<file path="src/rtl/sdram_arbiter.sv">
// Round-robin arbiter sharing one SDRAM controller port among NPORTS clients.
// Optional read-return watchdog enabled by defining SDRAM_ARB_TIMEOUT_EN.
module sdram_arbiter #(
  parameter int NPORTS  = 4,
  parameter int AW      = 16,
  parameter int DW      = 32,
  parameter int TIMEOUT = 255
) (
  input  logic                 clk,
  input  logic                 reset,
  input  logic [NPORTS-1:0]    p_req,
  input  logic [NPORTS-1:0]    p_we,
  input  logic [NPORTS*AW-1:0] p_addr,
  input  logic [NPORTS*DW-1:0] p_data,
  output logic [NPORTS-1:0]    p_ack,
  output logic [NPORTS-1:0]    p_valid,
  output logic [DW-1:0]        p_q,
  output logic                 m_req,
  output logic                 m_we,
  output logic [AW-1:0]        m_addr,
  output logic [DW-1:0]        m_data,
  input  logic                 m_ack,
  input  logic                 m_valid,
  input  logic [DW-1:0]        m_q,
  output logic [NPORTS-1:0]    grant,
  output logic                 busy,
  output logic                 timeout_err
);

  localparam int PW = $clog2(NPORTS);

  if (NPORTS < 2 || NPORTS > 8 || TIMEOUT < 1 || TIMEOUT > 65535) begin : g_bad_param
    $error("sdram_arbiter: parameter out of range");
  end

  typedef enum logic [1:0] {
    S_IDLE,
    S_REQ,
    S_RDWAIT
  } state_t;

  state_t              r_state, w_state_nx;
  logic [PW-1:0]       r_rr, w_rr_nx, w_win;
  logic [NPORTS-1:0]   r_grant, w_grant_nx;
  logic                r_req, w_req_nx;
  logic                r_we, w_we_nx;
  logic [AW-1:0]       r_addr, w_addr_nx;
  logic [DW-1:0]       r_data, w_data_nx;
  logic                w_to;

  // Lowest-priority candidate is visited first so the last hit wins.
  always_comb begin
    int idx;
    w_win = '0;
    for (int i = NPORTS - 1; i >= 0; i--) begin
      idx = int'(r_rr) + i;
      if (idx >= NPORTS) idx = idx - NPORTS;
      if (p_req[idx]) w_win = PW'(idx);
    end
  end

  always_comb begin
    w_state_nx = r_state;
    w_rr_nx    = r_rr;
    w_grant_nx = r_grant;
    w_req_nx   = r_req;
    w_we_nx    = r_we;
    w_addr_nx  = r_addr;
    w_data_nx  = r_data;
    p_ack      = '0;
    p_valid    = '0;
    unique case (r_state)
      S_IDLE: begin
        if (|p_req) begin
          w_grant_nx = NPORTS'(1) << w_win;
          w_we_nx    = p_we[w_win];
          w_addr_nx  = p_addr[int'(w_win)*AW +: AW];
          w_data_nx  = p_data[int'(w_win)*DW +: DW];
          w_req_nx   = 1'b1;
          w_state_nx = S_REQ;
          w_rr_nx    = (int'(w_win) == NPORTS - 1) ? '0 : w_win + 1'b1;
        end
      end
      S_REQ: begin
        if (m_ack) begin
          p_ack    = r_grant;
          w_req_nx = 1'b0;
          if (r_we || m_valid) begin
            p_valid    = r_we ? '0 : r_grant;
            w_grant_nx = '0;
            w_state_nx = S_IDLE;
          end else begin
            w_state_nx = S_RDWAIT;
          end
        end
      end
      S_RDWAIT: begin
        if (m_valid) begin
          p_valid    = r_grant;
          w_grant_nx = '0;
          w_state_nx = S_IDLE;
        end else if (w_to) begin
          w_grant_nx = '0;
          w_state_nx = S_IDLE;
        end
      end
      default: begin
        w_grant_nx = '0;
        w_req_nx   = 1'b0;
        w_state_nx = S_IDLE;
      end
    endcase
  end

  always_ff @(posedge clk or posedge reset) begin
    if (reset) begin
      r_state <= S_IDLE;
      r_rr    <= '0;
      r_grant <= '0;
      r_req   <= 1'b0;
      r_we    <= 1'b0;
      r_addr  <= '0;
      r_data  <= '0;
    end else begin
      r_state <= w_state_nx;
      r_rr    <= w_rr_nx;
      r_grant <= w_grant_nx;
      r_req   <= w_req_nx;
      r_we    <= w_we_nx;
      r_addr  <= w_addr_nx;
      r_data  <= w_data_nx;
    end
  end

`ifdef SDRAM_ARB_TIMEOUT_EN
  localparam int CW = (TIMEOUT < 256) ? 8 : 16;

  logic [CW-1:0] r_cnt;
  logic          r_terr;

  // Counter is zero on the first RDWAIT cycle and fires on the TIMEOUT-th.
  assign w_to = (r_state == S_RDWAIT) && !m_valid &&
                (r_cnt == CW'(TIMEOUT - 1));

  always_ff @(posedge clk or posedge reset) begin
    if (reset) begin
      r_cnt  <= '0;
      r_terr <= 1'b0;
    end else begin
      r_cnt <= (r_state == S_RDWAIT) ? r_cnt + 1'b1 : '0;
      if (w_to) r_terr <= 1'b1;
    end
  end

  assign timeout_err = r_terr;
`else
  assign w_to        = 1'b0;
  assign timeout_err = 1'b0;
`endif

  assign m_req  = r_req;
  assign m_we   = r_we;
  assign m_addr = r_addr;
  assign m_data = r_data;
  assign grant  = r_grant;
  assign busy   = (r_state != S_IDLE);
  assign p_q    = m_q;

endmodule

</file>
<file path="config.mk">
export PLATFORM = asap7
export DESIGN_NAME = sdram_arbiter
export DESIGN_NICKNAME = d
export VERILOG_FILES = /design/src/rtl/sdram_arbiter.sv
export SDC_FILE = /design/constraint.sdc
export NUM_CORES = 1
export LEC_CHECK = 0
export BUFFER_PORTS_ARGS = -buffer_cell BUFx3_ASAP7_75t_R
export CORE_MARGIN = 2
export CORE_UTILIZATION = 41
export CORNER = TC
export CTS_CLUSTER_SIZE = 24
export DETAILED_ROUTE_END_ITERATION = 8
export PLACE_DENSITY = 0.8
export SYNTH_ARGS = -nofsm -noshare
export SYNTH_HDL_FRONTEND = slang
export SYNTH_SLANG_ARGS = --single-unit
</file>
<file path="constraint.sdc">
# times in ps, capacitances in fF
create_clock -name clk -period 245 [get_ports clk]
set_clock_uncertainty 20 [all_clocks]
set_input_delay 0 -clock clk [delete_from_list [all_inputs] [get_ports clk]]
set_output_delay 0 -clock clk [all_outputs]
set_load 3 [all_outputs]
</file>
# After elaboration in Yosys (flattened, before gate mapping)
# Cells that the tools add are included.
totals:
  regBits: 58
  output_inout_bits: 96
  elab_cells: 86
op_classes:
  n_addsub: 8
  order_cmp: 9
  eq_ne: 7
  shift: 3
  muxes: 43
  n_bitwise: 1
  n_reduce_logical: 8
op_table:
  columns: ["op", "n"]
  rows:
  - ["$lt A32 B4 Y1 const B", 4]
  - ["$mux W32", 4]
  - ["$shiftx A128 B8 Y32", 1]
  - ["$shiftx A64 B7 Y16", 1]
  - ["$mux W4", 10]
  - ["$mux W2", 9]
  - ["$pmux W4 S3", 1]
  - ["$sub A3 B3 Y4 const B", 3]
  - ["$mux W1", 11]
  - ["$bmux W1 S2", 5]
  - ["$ge A3 B3 Y1 const B", 3]
  - ["$ne A2 B2 Y1 const B", 4]
  - ["$pmux W4 S2", 1]
  - ["$add A2 B2 Y3 const B", 2]
  - ["$pmux W2 S3", 1]
  - ["$reduce_and A3 Y1", 2]
  - ["$eq A2 B1 Y1 const B", 2]
  - ["$reduce_and A4 Y1", 1]
  - ["$reduce_or A4 Y1", 1]
  - ["$shl A1 B2 Y4 const A", 1]
  - ["$sub A2 B3 Y4 const B", 1]
  - ["$add A2 B1 Y3 const B", 1]
  - ["$ge A2 B3 Y1 const B", 1]
  - ["$lt A2 B3 Y1 const B", 1]
  - ["other kinds (8)", 8]

# Logic depth before layout (Yosys ltp)
# Gate-level depths: netlist (run 1).
logic_depth:
  ltp_word: 13
  ltp_mapped: 9
  depth_no_buf: 5

# Worst setup path after synthesis (run 1)
# No wires, ideal clock.
synth_path:
  path_type: "register -> register"
  start: "reg r_rr[1]"
  end: "reg r_data[0] (netlist: m_data[0])"
  arrival_time_ps: 230.6
  t_required_ps: 196.5
  slack_ps: -34.1
  path_stages_with_launch: 8
  cell_sequence: "DFFASRHQNx1 BUFx6f INVx1 AO21x1 AO21x1 BUFx2 OA222x2 AOI22x1"
synth_via:
  elab_chain_cells: 11
  word_cells_on_any_way: 32
synth_rtl:
  columns: ["element", "line", "rtl"]
  rows:
  - ["from (decl)", "43", "logic [PW-1:0] r_rr, w_rr_nx, w_win;"]
  - ["from (signal assigned)", "126", "r_rr <= w_rr_nx;"]
  - ["$add A2 B2 Y3", "56", "idx = int'(r_rr) + i;"]
  - ["$sub A3 B3 Y4 or $ge A3 B3 Y1 (tied branches)", "57", "if (idx >= NPORTS) idx = idx - NPORTS;"]
  - ["$mux W32", "57", null]
  - ["$bmux W1 S2", "58", "if (p_req[idx]) w_win = PW'(idx);"]
  - ["$mux W1 (not written as such) (2 in a row)", "58", null]
  - ["$mux W2 (3 in a row)", "58", null]
  - ["$mux W2 (*)", "58", null]
  - ["$shiftx A128 B8 Y32 (*)", "78", "w_data_nx = p_data[int'(w_win)*DW +: DW];"]
  - ["to (signal assigned)", "131", "r_data <= w_data_nx;"]
  - ["to (decl)", "48", "logic [DW-1:0] r_data, w_data_nx;"]
# Every way passes the cells marked *; elsewhere a longest branch is shown, timed or not. The select of a mux whose other input is x is not followed.
# A chain may end at the register's enable or synchronous reset.

# Final worst setup path (run 1)
layout_path:
  start: "reg r_rr[1]"
  end: "reg r_data[25] (netlist: m_data[25])"
# Same word-level chain as after synthesis.

==> flow_metrics.py, run 1 <==
metrics = {
    "place": {
        "port_buffers": 266,
        "dp_hpwl_um": 1798,
        "dp_cells": 933,
        "place_congestion": 0.5932,
    },
    "clock_network": {
        "cts_tree": "built",
        "path_clk_slew_ps": 20,
        "cts_buffer_depth": 2,
        "insertion_delay_ps": 62,
        "cts_htree_levels": 3,
        "cts_root_buffer": "BUFx4",
        "numClockSinks": 58,
        "cts_made_buffers": 9,
    },
    "finish": {
        "stdcell_count": 1388,
        "area_delta_synth_final_pct": 93.46,
        "drive_gt1_share_pct": 64.66,
        "antennaDiodeCount": 0,
        "layout.nets": 1528,
    },
    "pwr": {
        "p_int_mw": 1.374,
        "ir_worst_vdd_mv": 5.928,
        "cellPowerDensity_nw_per_um2": 18210,
        "power_frac_seq_pct": 26.1,
        "p_leak_nw": 106.8,
        "power_frac_comb_pct": 64.1,
        "p_sw_mw": 0.9518,
        "p_clk_share_pct": 9.8,
        "switching_share_pct": 40.93,
        "fin_total_pwr_mw": 2.325,
    },
    "logic_synthesis": {
        "synth_area_leaders": "DFFASRHQNx1 33%, INVx1 14%, OA222x2 13%",
        "netlist_instances": 546,
        "synthArstFlopShare_pct": 100.0,
        "synth-seq-area-share_pct": 33.30,
        "synth_area_leader_cell": "DFFASRHQNx1",
        "netlist_top_cells_count": "213 x INVx1, 58 x DFFASRHQNx1, 50 x AOI21x1, 49 x AOI22x1, 49 x OA222x2",
        "ys_ff_latch": 58,
        "syn_area_per_cell_um2": 0.1209,
        "yosysTopAreaCellShare_pct": 33.30,
        "synthFlopType": "DFFASRHQNx1",
        "netlist_area_um2": 66.02,
        "ys_types": 33,
        "yosysMostFrequentCell": "INVx1",
        "synth_warnings": 1,
    },
    "timing": {
        "period_share_pct": 118.3,
        "fin_crit_ps": 289.7,
        "setup_viol": 63,
        "hold_ws_ps": -43.72,
        "slew_violations": 0,
        "final.setup.worst_slack_ps": -44.72,
        "worstMarginPinSlew_ps": 112.4,
        "setup_tns_ps": -2190,
        "slew_headroom_pct": 64.89,
        "fmax_mhz": 3452,
        "rsz0062_at_grt": "yes",
        "hold_viol": 61,
    },
    "routing": {
        "postRouteAntennaNets": 0,
        "dr.pass1.iters": 6,
        "drtIter0Drc": 219,
        "wire_per_inst_um": 2.331,
        "via_count": 8864,
        "routed_wl_um": 3236,
        "drc_errors": 0,
        "vias_per_cell": 6.386,
    },
    "floorplan": {
        "initial_core_util_pct": 42.07,
        "dieWidth_um": 16.69,
        "io_pins": 332,
        "row_count": 46,
        "coreArea_um2": 156.9,
        "die-area_um2": 278.5,
        "chipHeight_um": 16.69,
    },
    "status": {
        "outcome": "finished, violations left",
        "violations": "hold timing, setup timing",
    },
    "critical_path": {
        "required_ps": 267,
        "cp_max_fo": 23,
        "critPathArrivalTime_ps": 312,
        "path_class": "reg2reg",
        "critPathLaunchType": "register",
        "cp-end-kind": "register",
    },
    "job": {
        "max_cap_violations": 0,
    },
    "global_routing": {
        "grt_pass1_vias": 7118,
        "grt_use_total_pct": 11.04,
        "grt_max_degree": 45,
        "grt_pass1_wl_um": 3895,
        "grt_remaining_overflow": 0,
    },
    "min_path": {
        "hold_path.class": "in2reg",
    },
}
## kinds of logic (layout without fill, tap and decap cells)
logic type	after synthesis	in the layout	synth area share (%)
AO/OA/AOI/OAI	177	177	37.46
flip-flops	58	58	33.30
other	2	59	0.1325
buffers and inverters	282	975	25.27
AND/OR/NAND/NOR	27	27	3.843
## final cells by class
type,instances,area [um^2]
flip-flops and latches,58,21.99
repair buffers,747,61.79
tie cells,59,2.581
inverters,213,9.419
clock buffers,14,1.648
well taps,92,2.683
multi-input cells,204,27.54
clock inverters,1,0.07290
fillers,566,29.22
## registers in the layout, summed over array words and instances (netlist names)
name	cells
r_state	2
grant	4
m_req	1
m_we	1
r_rr	2
m_data	32
m_addr	16
## worst max-delay path, cell delays in order, from the launching register on
cell and delay, ps:
DFFASRHQNx1 67, BUFx6f 28, BUFx6f 18, AOI21x1 9, OA22x2 37, BUFx12f 25
OA222x2 40, AOI22x1 16
## layout by cell type, fill, tap and decap left out, types with 6 or more instances in the layout
| master | synthesis | routed |
|---|---|---|
| INVx1 | 213 | 208 |
| BUFx4 | 0 | 9 |
| TIEHIx1 | 1 | 58 |
| OA222x2 | 49 | 49 |
| NOR2x1 | 6 | 6 |
| BUFx3 | 5 | 297 |
| BUFx2 | 43 | 428 |
| AO21x1 | 10 | 8 |
| AOI22x1 | 49 | 49 |
| AOI21x1 | 50 | 50 |
| DFFASRHQNx1 | 58 | 58 |
| OA21x2 | 6 | 6 |
| BUFx6f | 11 | 13 |
## through the flow
step	util, %	cell area [um^2]	setup WS (ps)	hold slack (ps)
3_5_place_dp	58.70	92.13	-42.93	-19.94
4_1_cts	69.70	109.4	-35.21	-48.77
5_1_grt	81.38	127.7	-46.99	-45.76
2_1_floorplan	-	68.82	-32.54	-10.75
6_report	81.38	127.7	-44.72	-43.72
3_3_place_gp	58.70	92.13	-38.34	-19.94
## layer usage
layer  vias to the layer above  track usage, %  wire length [um]
M1                        3192               -                 -
M2                        4434           19.91               864
M3                         986           20.71              1543
M4                         246           8.035               607
M5                           4           5.946               215
M6                           2               0                 0
M7                           -               0                 4
## worst paths after layout
check | to | slack (ps) | cells past startpoint | startpoint
worst max-delay path | m_data[25] | -45 | 7 | r_rr[1]
worst min-delay path | m_data[29] | -44 | 4 | p_data[93]
worst max register to register | m_data[25] | -45 | 7 | r_rr[1]
worst min register to register | m_addr[0] | 37 | 1 | m_addr[0]
max in group asynchronous | m_data[12] | 109 | 8 | reset
min in group asynchronous | grant[1] | 6 | 7 | reset
## power groups by stage
stage / clock network (mW) / logic (mW) / registers [mW]
floorplan: 0 / 0.897 / 0.598
global placement: 0 / 1.24 / 0.608
detailed placement: 0 / 1.25 / 0.610
CTS: 0.228 / 1.36 / 0.602
global route: 0.236 / 1.54 / 0.614
finish: 0.228 / 1.49 / 0.607
## timing repair
item                       4_1_cts  5_1_grt
hold buffers                   192      234
setup buffers                    8        4
gates cloned                     1        1
pin swaps                        2        4
setup endpoints to repair       62       63
gates resized for setup         19       18
hold endpoints to repair       148       49
(Power assumes the default switching activity.)
==> run 2: changes to the inputs <==
CORE_UTILIZATION = 45   (was 41)
PLACE_DENSITY = 0.83   (was 0.8)
clock period = 310 ps   (was 245 ps; I/O delays follow)
==> flow_metrics.py, run 2 (synthesis gave the netlist of run 1 again) <==
metrics = {
    "pwr": {
        "switching_share_pct": 41.50,
        "cellPowerDensity_nw_per_um2": 14830,
        "ir_worst_vdd_mv": 5.601,
        "power_frac_seq_pct": 26.8,
        "power_frac_comb_pct": 61.8,
        "p_sw_mw": 0.7457,
        "p_int_mw": 1.051,
        "p_leak_nw": 97.89,
        "p_clk_share_pct": 11.4,
    },
    "timing": {
        "slew_headroom_pct": 65.38,
        "setup_tns_ps": 0,
        "hold_viol": 57,
        "worstMarginPinSlew_ps": 110.8,
        "hold_ws_ps": -44.99,
        "fin_crit_ps": 306.3,
        "setup_viol": 0,
        "rsz0062_at_grt": "yes",
        "slew_violations": 0,
        "fmax_mhz": 3265,
        "final.setup.worst_slack_ps": 3.688,
        "period_share_pct": 98.81,
    },
    "floorplan": {
        "chipHeight_um": 16.11,
        "dieWidth_um": 16.11,
        "die-area_um2": 259.6,
        "io_pins": 332,
        "coreArea_um2": 143.1,
        "row_count": 44,
        "initial_core_util_pct": 46.15,
    },
    "routing": {
        "drtIter0Drc": 215,
        "postRouteAntennaNets": 0,
        "wire_per_inst_um": 2.368,
        "routed_wl_um": 3149,
        "dr.pass1.iters": 4,
        "via_count": 8630,
        "drc_errors": 0,
        "vias_per_cell": 6.489,
    },
    "finish": {
        "fillers": 475,
        "final_core_utilization_pct": 84.71,
        "mostFrequentLayoutCells": "407 x BUFx2, 273 x BUFx3, 212 x INVx1, 58 x DFFASRHQNx1, 58 x TIEHIx1",
        "drive_gt1_share_pct": 62.48,
        "layout.nets": 1473,
        "area_delta_synth_final_pct": 83.57,
        "layout.cells.most_common": "BUFx2",
        "antennaDiodeCount": 0,
        "largest_reg_flops": 32,
    },
    "global_routing": {
        "grt_remaining_overflow": 0,
        "m2_usage_pct": 20.83,
        "grt_pass1_wl_um": 3573,
        "groute.layer.m3.usage_pct": 19.94,
        "top_usage_layer": "M2",
        "grt_pass1_vias": 6584,
        "grt_max_degree": 43,
        "grt_use_total_pct": 10.72,
        "use_m4_pct": 6.779,
    },
    "critical_path": {
        "path_class": "reg2reg",
        "reg2reg_from": "r_rr[0]",
        "cp-end-kind": "register",
        "required_ps": 330,
        "critPathLaunch": "r_rr[0]",
        "cp_max_fo": 17,
        "critPathArrivalTime_ps": 327,
        "critPathLaunchType": "register",
    },
    "clock_network": {
        "cts_tree": "built",
        "path_clk_slew_ps": 24,
        "insertion_delay_ps": 61,
        "cts_root_buffer": "BUFx4",
        "cts_buffer_depth": 2,
        "cts_made_buffers": 9,
        "cts_htree_levels": 3,
        "numClockSinks": 58,
    },
    "job": {
        "max_cap_violations": 0,
    },
    "status": {
        "violations": "hold timing",
        "outcome": "finished, violations left",
    },
    "place": {
        "dp_hpwl_um": 1690,
        "place_ws_ps": 14.60,
        "place_congestion": 0.5865,
        "port_buffers": 266,
    },
    "min_path": {
        "hold_path.class": "in2reg",
        "worstHoldStart": "p_data[109]",
    },
}
-- run 2: changes by cell type in the layout (fill, tap and decap cells not counted), moves of 3 or more --
cell / before / now
BUFx3: 297 / 273
BUFx2: 428 / 407
BUFx12f: 5 / 0
INVx1: 208 / 212
BUFx10: 2 / 5
BUFx4f: 3 / 0
BUFx6f: 13 / 10
-- run 2: worst paths after layout --
path                         endpoint  slack [ps]  cells after the start
setup / recovery           m_data[26]           4                      7
hold / removal             m_data[13]         -45                      4
setup reg to reg           m_data[26]           4                      7
hold reg to reg            m_data[13]          37                      1
max in group asynchronous  m_data[10]         208                      7
min in group asynchronous   m_addr[7]          15                      7
-- run 2: worst max-delay path, stage by stage, from the launching register on --
cell	delay, ps
DFFASRHQNx1	78
INVx1	31
AO32x1	31
OR2x2	30
BUFx6f	32
AOI21x1	16
BUFx2	26
AOI22x1	14
-- run 2: metal layers --
| layer | wire [um] | share of wire (%) | vias up |
|---|---|---|---|
| M1 | - | - | 3083 |
| M2 | 860 | 27 | 4262 |
| M3 | 1493 | 47 | 1086 |
| M4 | 591 | 19 | 199 |
| M5 | 204 | 6.5 | 0 |
| M6 | 0 | 0 | 0 |
| M7 | 0 | 0 | - |
-- run 2: layout make-up --
cell class / instances / area (um^2) / share of cell area, %
clock inverter: 2 / 0.1604 / 0.1323
sequential: 58 / 21.99 / 18.14
inverter: 213 / 9.331 / 7.700
tie: 59 / 2.581 / 2.129
tap: 88 / 2.566 / 2.117
clock buffer: 14 / 1.881 / 1.552
timing repair buffer: 692 / 55.42 / 45.73
multi-input combinational: 204 / 27.26 / 22.50
-- run 2: power groups by stage --
stage                     clock network, mW  registers [mW]  logic [mW]
after global routing                  0.211           0.486        1.15
after global placement                    0           0.481       0.920
final                                 0.204           0.482        1.11
after detailed placement                  0           0.482       0.926
after CTS                             0.204           0.475        1.03
after floorplan                           0           0.472       0.700
-- run 2: metrics by stage --
step | power [mW] | instance area (um^2) | std cells | hold WS, ps
detailed placement | 1.408 | 89.24 | 905 | -19.94
finish | 1.797 | 121.2 | 1330 | -44.99
CTS | 1.705 | 104.8 | 1106 | -49.17
global placement | 1.401 | 89.24 | 905 | -19.94
floorplan | 1.172 | 68.51 | 603 | -10.45
global route | 1.844 | 121.2 | 1330 | -46.52
-- run 2: timing repair --
| item | in CTS | in global routing |
|---|---|---|
| endpoints found under the setup margin | 0 | 34 |
| endpoints found under the hold margin | 148 | 68 |
| hold buffers | 185 | 222 |
| setup buffers | 0 | 2 |
| resized for setup | 0 | 1 |
==> run 3: changes to the inputs <==
CORE_UTILIZATION = 41   (was 45)
PLACE_DENSITY = 0.8   (was 0.83)
clock period = 270 ps   (was 310 ps; I/O delays follow)
==> flow_metrics.py, run 3 (synthesis gave the netlist of run 1 again) <==
metrics = {
    "pwr": {
        "power_frac_seq_pct": 26.3,
        "ir_worst_vdd_mv": 4.954,
        "p_sw_mw": 0.8609,
        "cellPowerDensity_nw_per_um2": 16650,
        "p_clk_share_pct": 11.2,
        "fin_total_pwr_mw": 2.089,
        "p_leak_nw": 103.4,
        "switching_share_pct": 41.21,
        "power_frac_comb_pct": 62.5,
        "p_int_mw": 1.228,
    },
    "critical_path": {
        "required_ps": 294,
        "path_class": "reg2reg",
        "r2r_cells": 6,
        "path_cells": "BUFx6f > OA21x2 > OR3x2 > BUFx12f > OA222x2 > AOI22x1",
        "cp-end-kind": "register",
        "r2r-end": "m_addr[5]",
        "reg2reg_from": "r_rr[1]",
        "cp_max_fo": 24,
        "critPathArrivalTime_ps": 313,
        "critPathLaunch": "r_rr[1]",
        "rrSetupSlack_ps": -19,
        "critPathLaunchType": "register",
        "slowest_delay_ps": 69,
        "crit_slowest_cell": "DFFASRHQNx1",
    },
    "place": {
        "dp_hpwl_um": 1752,
        "port_buffers": 266,
        "place_area_um2": 90.41,
        "place_ws_ps": -18.35,
        "dp_cells": 920,
        "place_congestion": 0.5796,
    },
    "routing": {
        "routed_wl_um": 3247,
        "wl_m2_um": 884,
        "drc_errors": 0,
        "dr_wl_m3_um": 1565,
        "via_count": 8798,
        "postRouteAntennaNets": 0,
        "drtIter0Drc": 247,
        "wl_m4_um": 540,
        "wire_per_inst_um": 2.368,
        "vias_per_cell": 6.417,
        "dr.pass1.iters": 4,
    },
    "finish": {
        "layout.nets": 1510,
        "fin_area_um2": 125.5,
        "mostFrequentLayoutCells": "423 x BUFx2, 284 x BUFx3, 207 x INVx1, 58 x DFFASRHQNx1, 58 x TIEHIx1",
        "drive_gt1_share_pct": 64.19,
        "antennaDiodeCount": 0,
        "largest_reg_flops": 32,
        "layout.cells.most_common": "BUFx2",
        "area_delta_synth_final_pct": 90.08,
        "stdcell_count": 1371,
        "final_core_utilization_pct": 79.96,
    },
    "timing": {
        "period_share_pct": 107.0,
        "fmax_mhz": 3460,
        "hold_viol": 64,
        "final.setup.worst_slack_ps": -19.00,
        "hold_ws_ps": -44.72,
        "rsz0062_at_grt": "yes",
        "fin_crit_ps": 289.0,
        "worstMarginPinSlew_ps": 98.40,
        "slew_headroom_pct": 69.25,
        "setup_tns_ps": -702.5,
        "slew_violations": 0,
        "setup_viol": 54,
    },
    "min_path": {
        "holdPathEnd": "m_data[23]",
        "hold_path.class": "in2reg",
        "min_path_cells": 4,
        "worstHoldStart": "p_data[119]",
    },
    "global_routing": {
        "grt_pass1_wl_um": 3822,
        "grt_use_total_pct": 10.77,
        "grt_pass1_vias": 7109,
        "grt_remaining_overflow": 0,
        "grt_max_degree": 31,
    },
    "clock_network": {
        "cts_tree": "built",
        "cts_made_buffers": 9,
        "insertion_delay_ps": 63,
        "path_clk_slew_ps": 21,
        "cts_buffer_depth": 2,
        "cts_root_buffer": "BUFx4",
        "cts_htree_levels": 3,
        "numClockSinks": 58,
    },
    "floorplan": {
        "row_count": 46,
        "io_pins": 332,
        "chipHeight_um": 16.69,
        "die-area_um2": 278.5,
        "initial_core_util_pct": 42.07,
        "dieWidth_um": 16.69,
        "coreArea_um2": 156.9,
    },
    "status": {
        "violations": "hold timing, setup timing",
        "outcome": "finished, violations left",
    },
    "job": {
        "max_cap_violations": 0,
    },
}
run 3: critical path: cells and delay by family, from the launching register on:
| kind | cells | cell delay [ps] |
|---|---|---|
| flops | 1 | 69 |
| buf+inv | 2 | 54 |
| compound gates | 3 | 73 |
| simple gates | 1 | 45 |
run 3: power groups by stage:
stage	logic, mW	clock network [mW]	registers, mW
3_3_place_gp	1.08	0	0.553
4_1_cts	1.18	0.232	0.546
2_1_floorplan	0.814	0	0.542
5_1_grt	1.35	0.242	0.555
6_report	1.31	0.234	0.549
3_5_place_dp	1.09	0	0.553
run 3: how the worst max path moves through the flow:
| stage | to | slack [ps] | cells after the start |
|---|---|---|---|
| 2_1_floorplan | m_data[0] | -8 | 7 |
| 3_5_place_dp | m_addr[6] | -18 | 6 |
| 3_3_place_gp | m_data[20] | -15 | 6 |
| 4_1_cts | m_data[3] | -10 | 6 |
| 6_report | m_addr[5] | -19 | 6 |
| 5_1_grt | m_addr[8] | -22 | 6 |
run 3: routing by layer:
layer	GRT usage, %	part of all wire [%]	vias to the layer above
M5	5.831	7.8	8
M7	0.08117	0.062	-
M3	20.17	48	972
M4	7.311	17	244
M6	0.08783	0.092	2
M2	19.81	27	4415
M1	-	-	3157
run 3: final cells by class:
| type | count | area (um^2) |
|---|---|---|
| repair buffers | 729 | 59.36 |
| fillers | 607 | 31.45 |
| multi-input cells | 204 | 27.48 |
| flip-flops and latches | 58 | 21.99 |
| inverters | 213 | 9.404 |
| well taps | 92 | 2.683 |
| tie cells | 59 | 2.581 |
| clock buffers | 16 | 1.997 |
run 3: timing repair:
item	CTS	global route
setup buffers	8	2
cloned	1	3
endpoints found under the hold margin	148	50
hold buffers	192	229
resized for setup	11	20
pin swaps	1	22
endpoints found under the setup margin	58	61
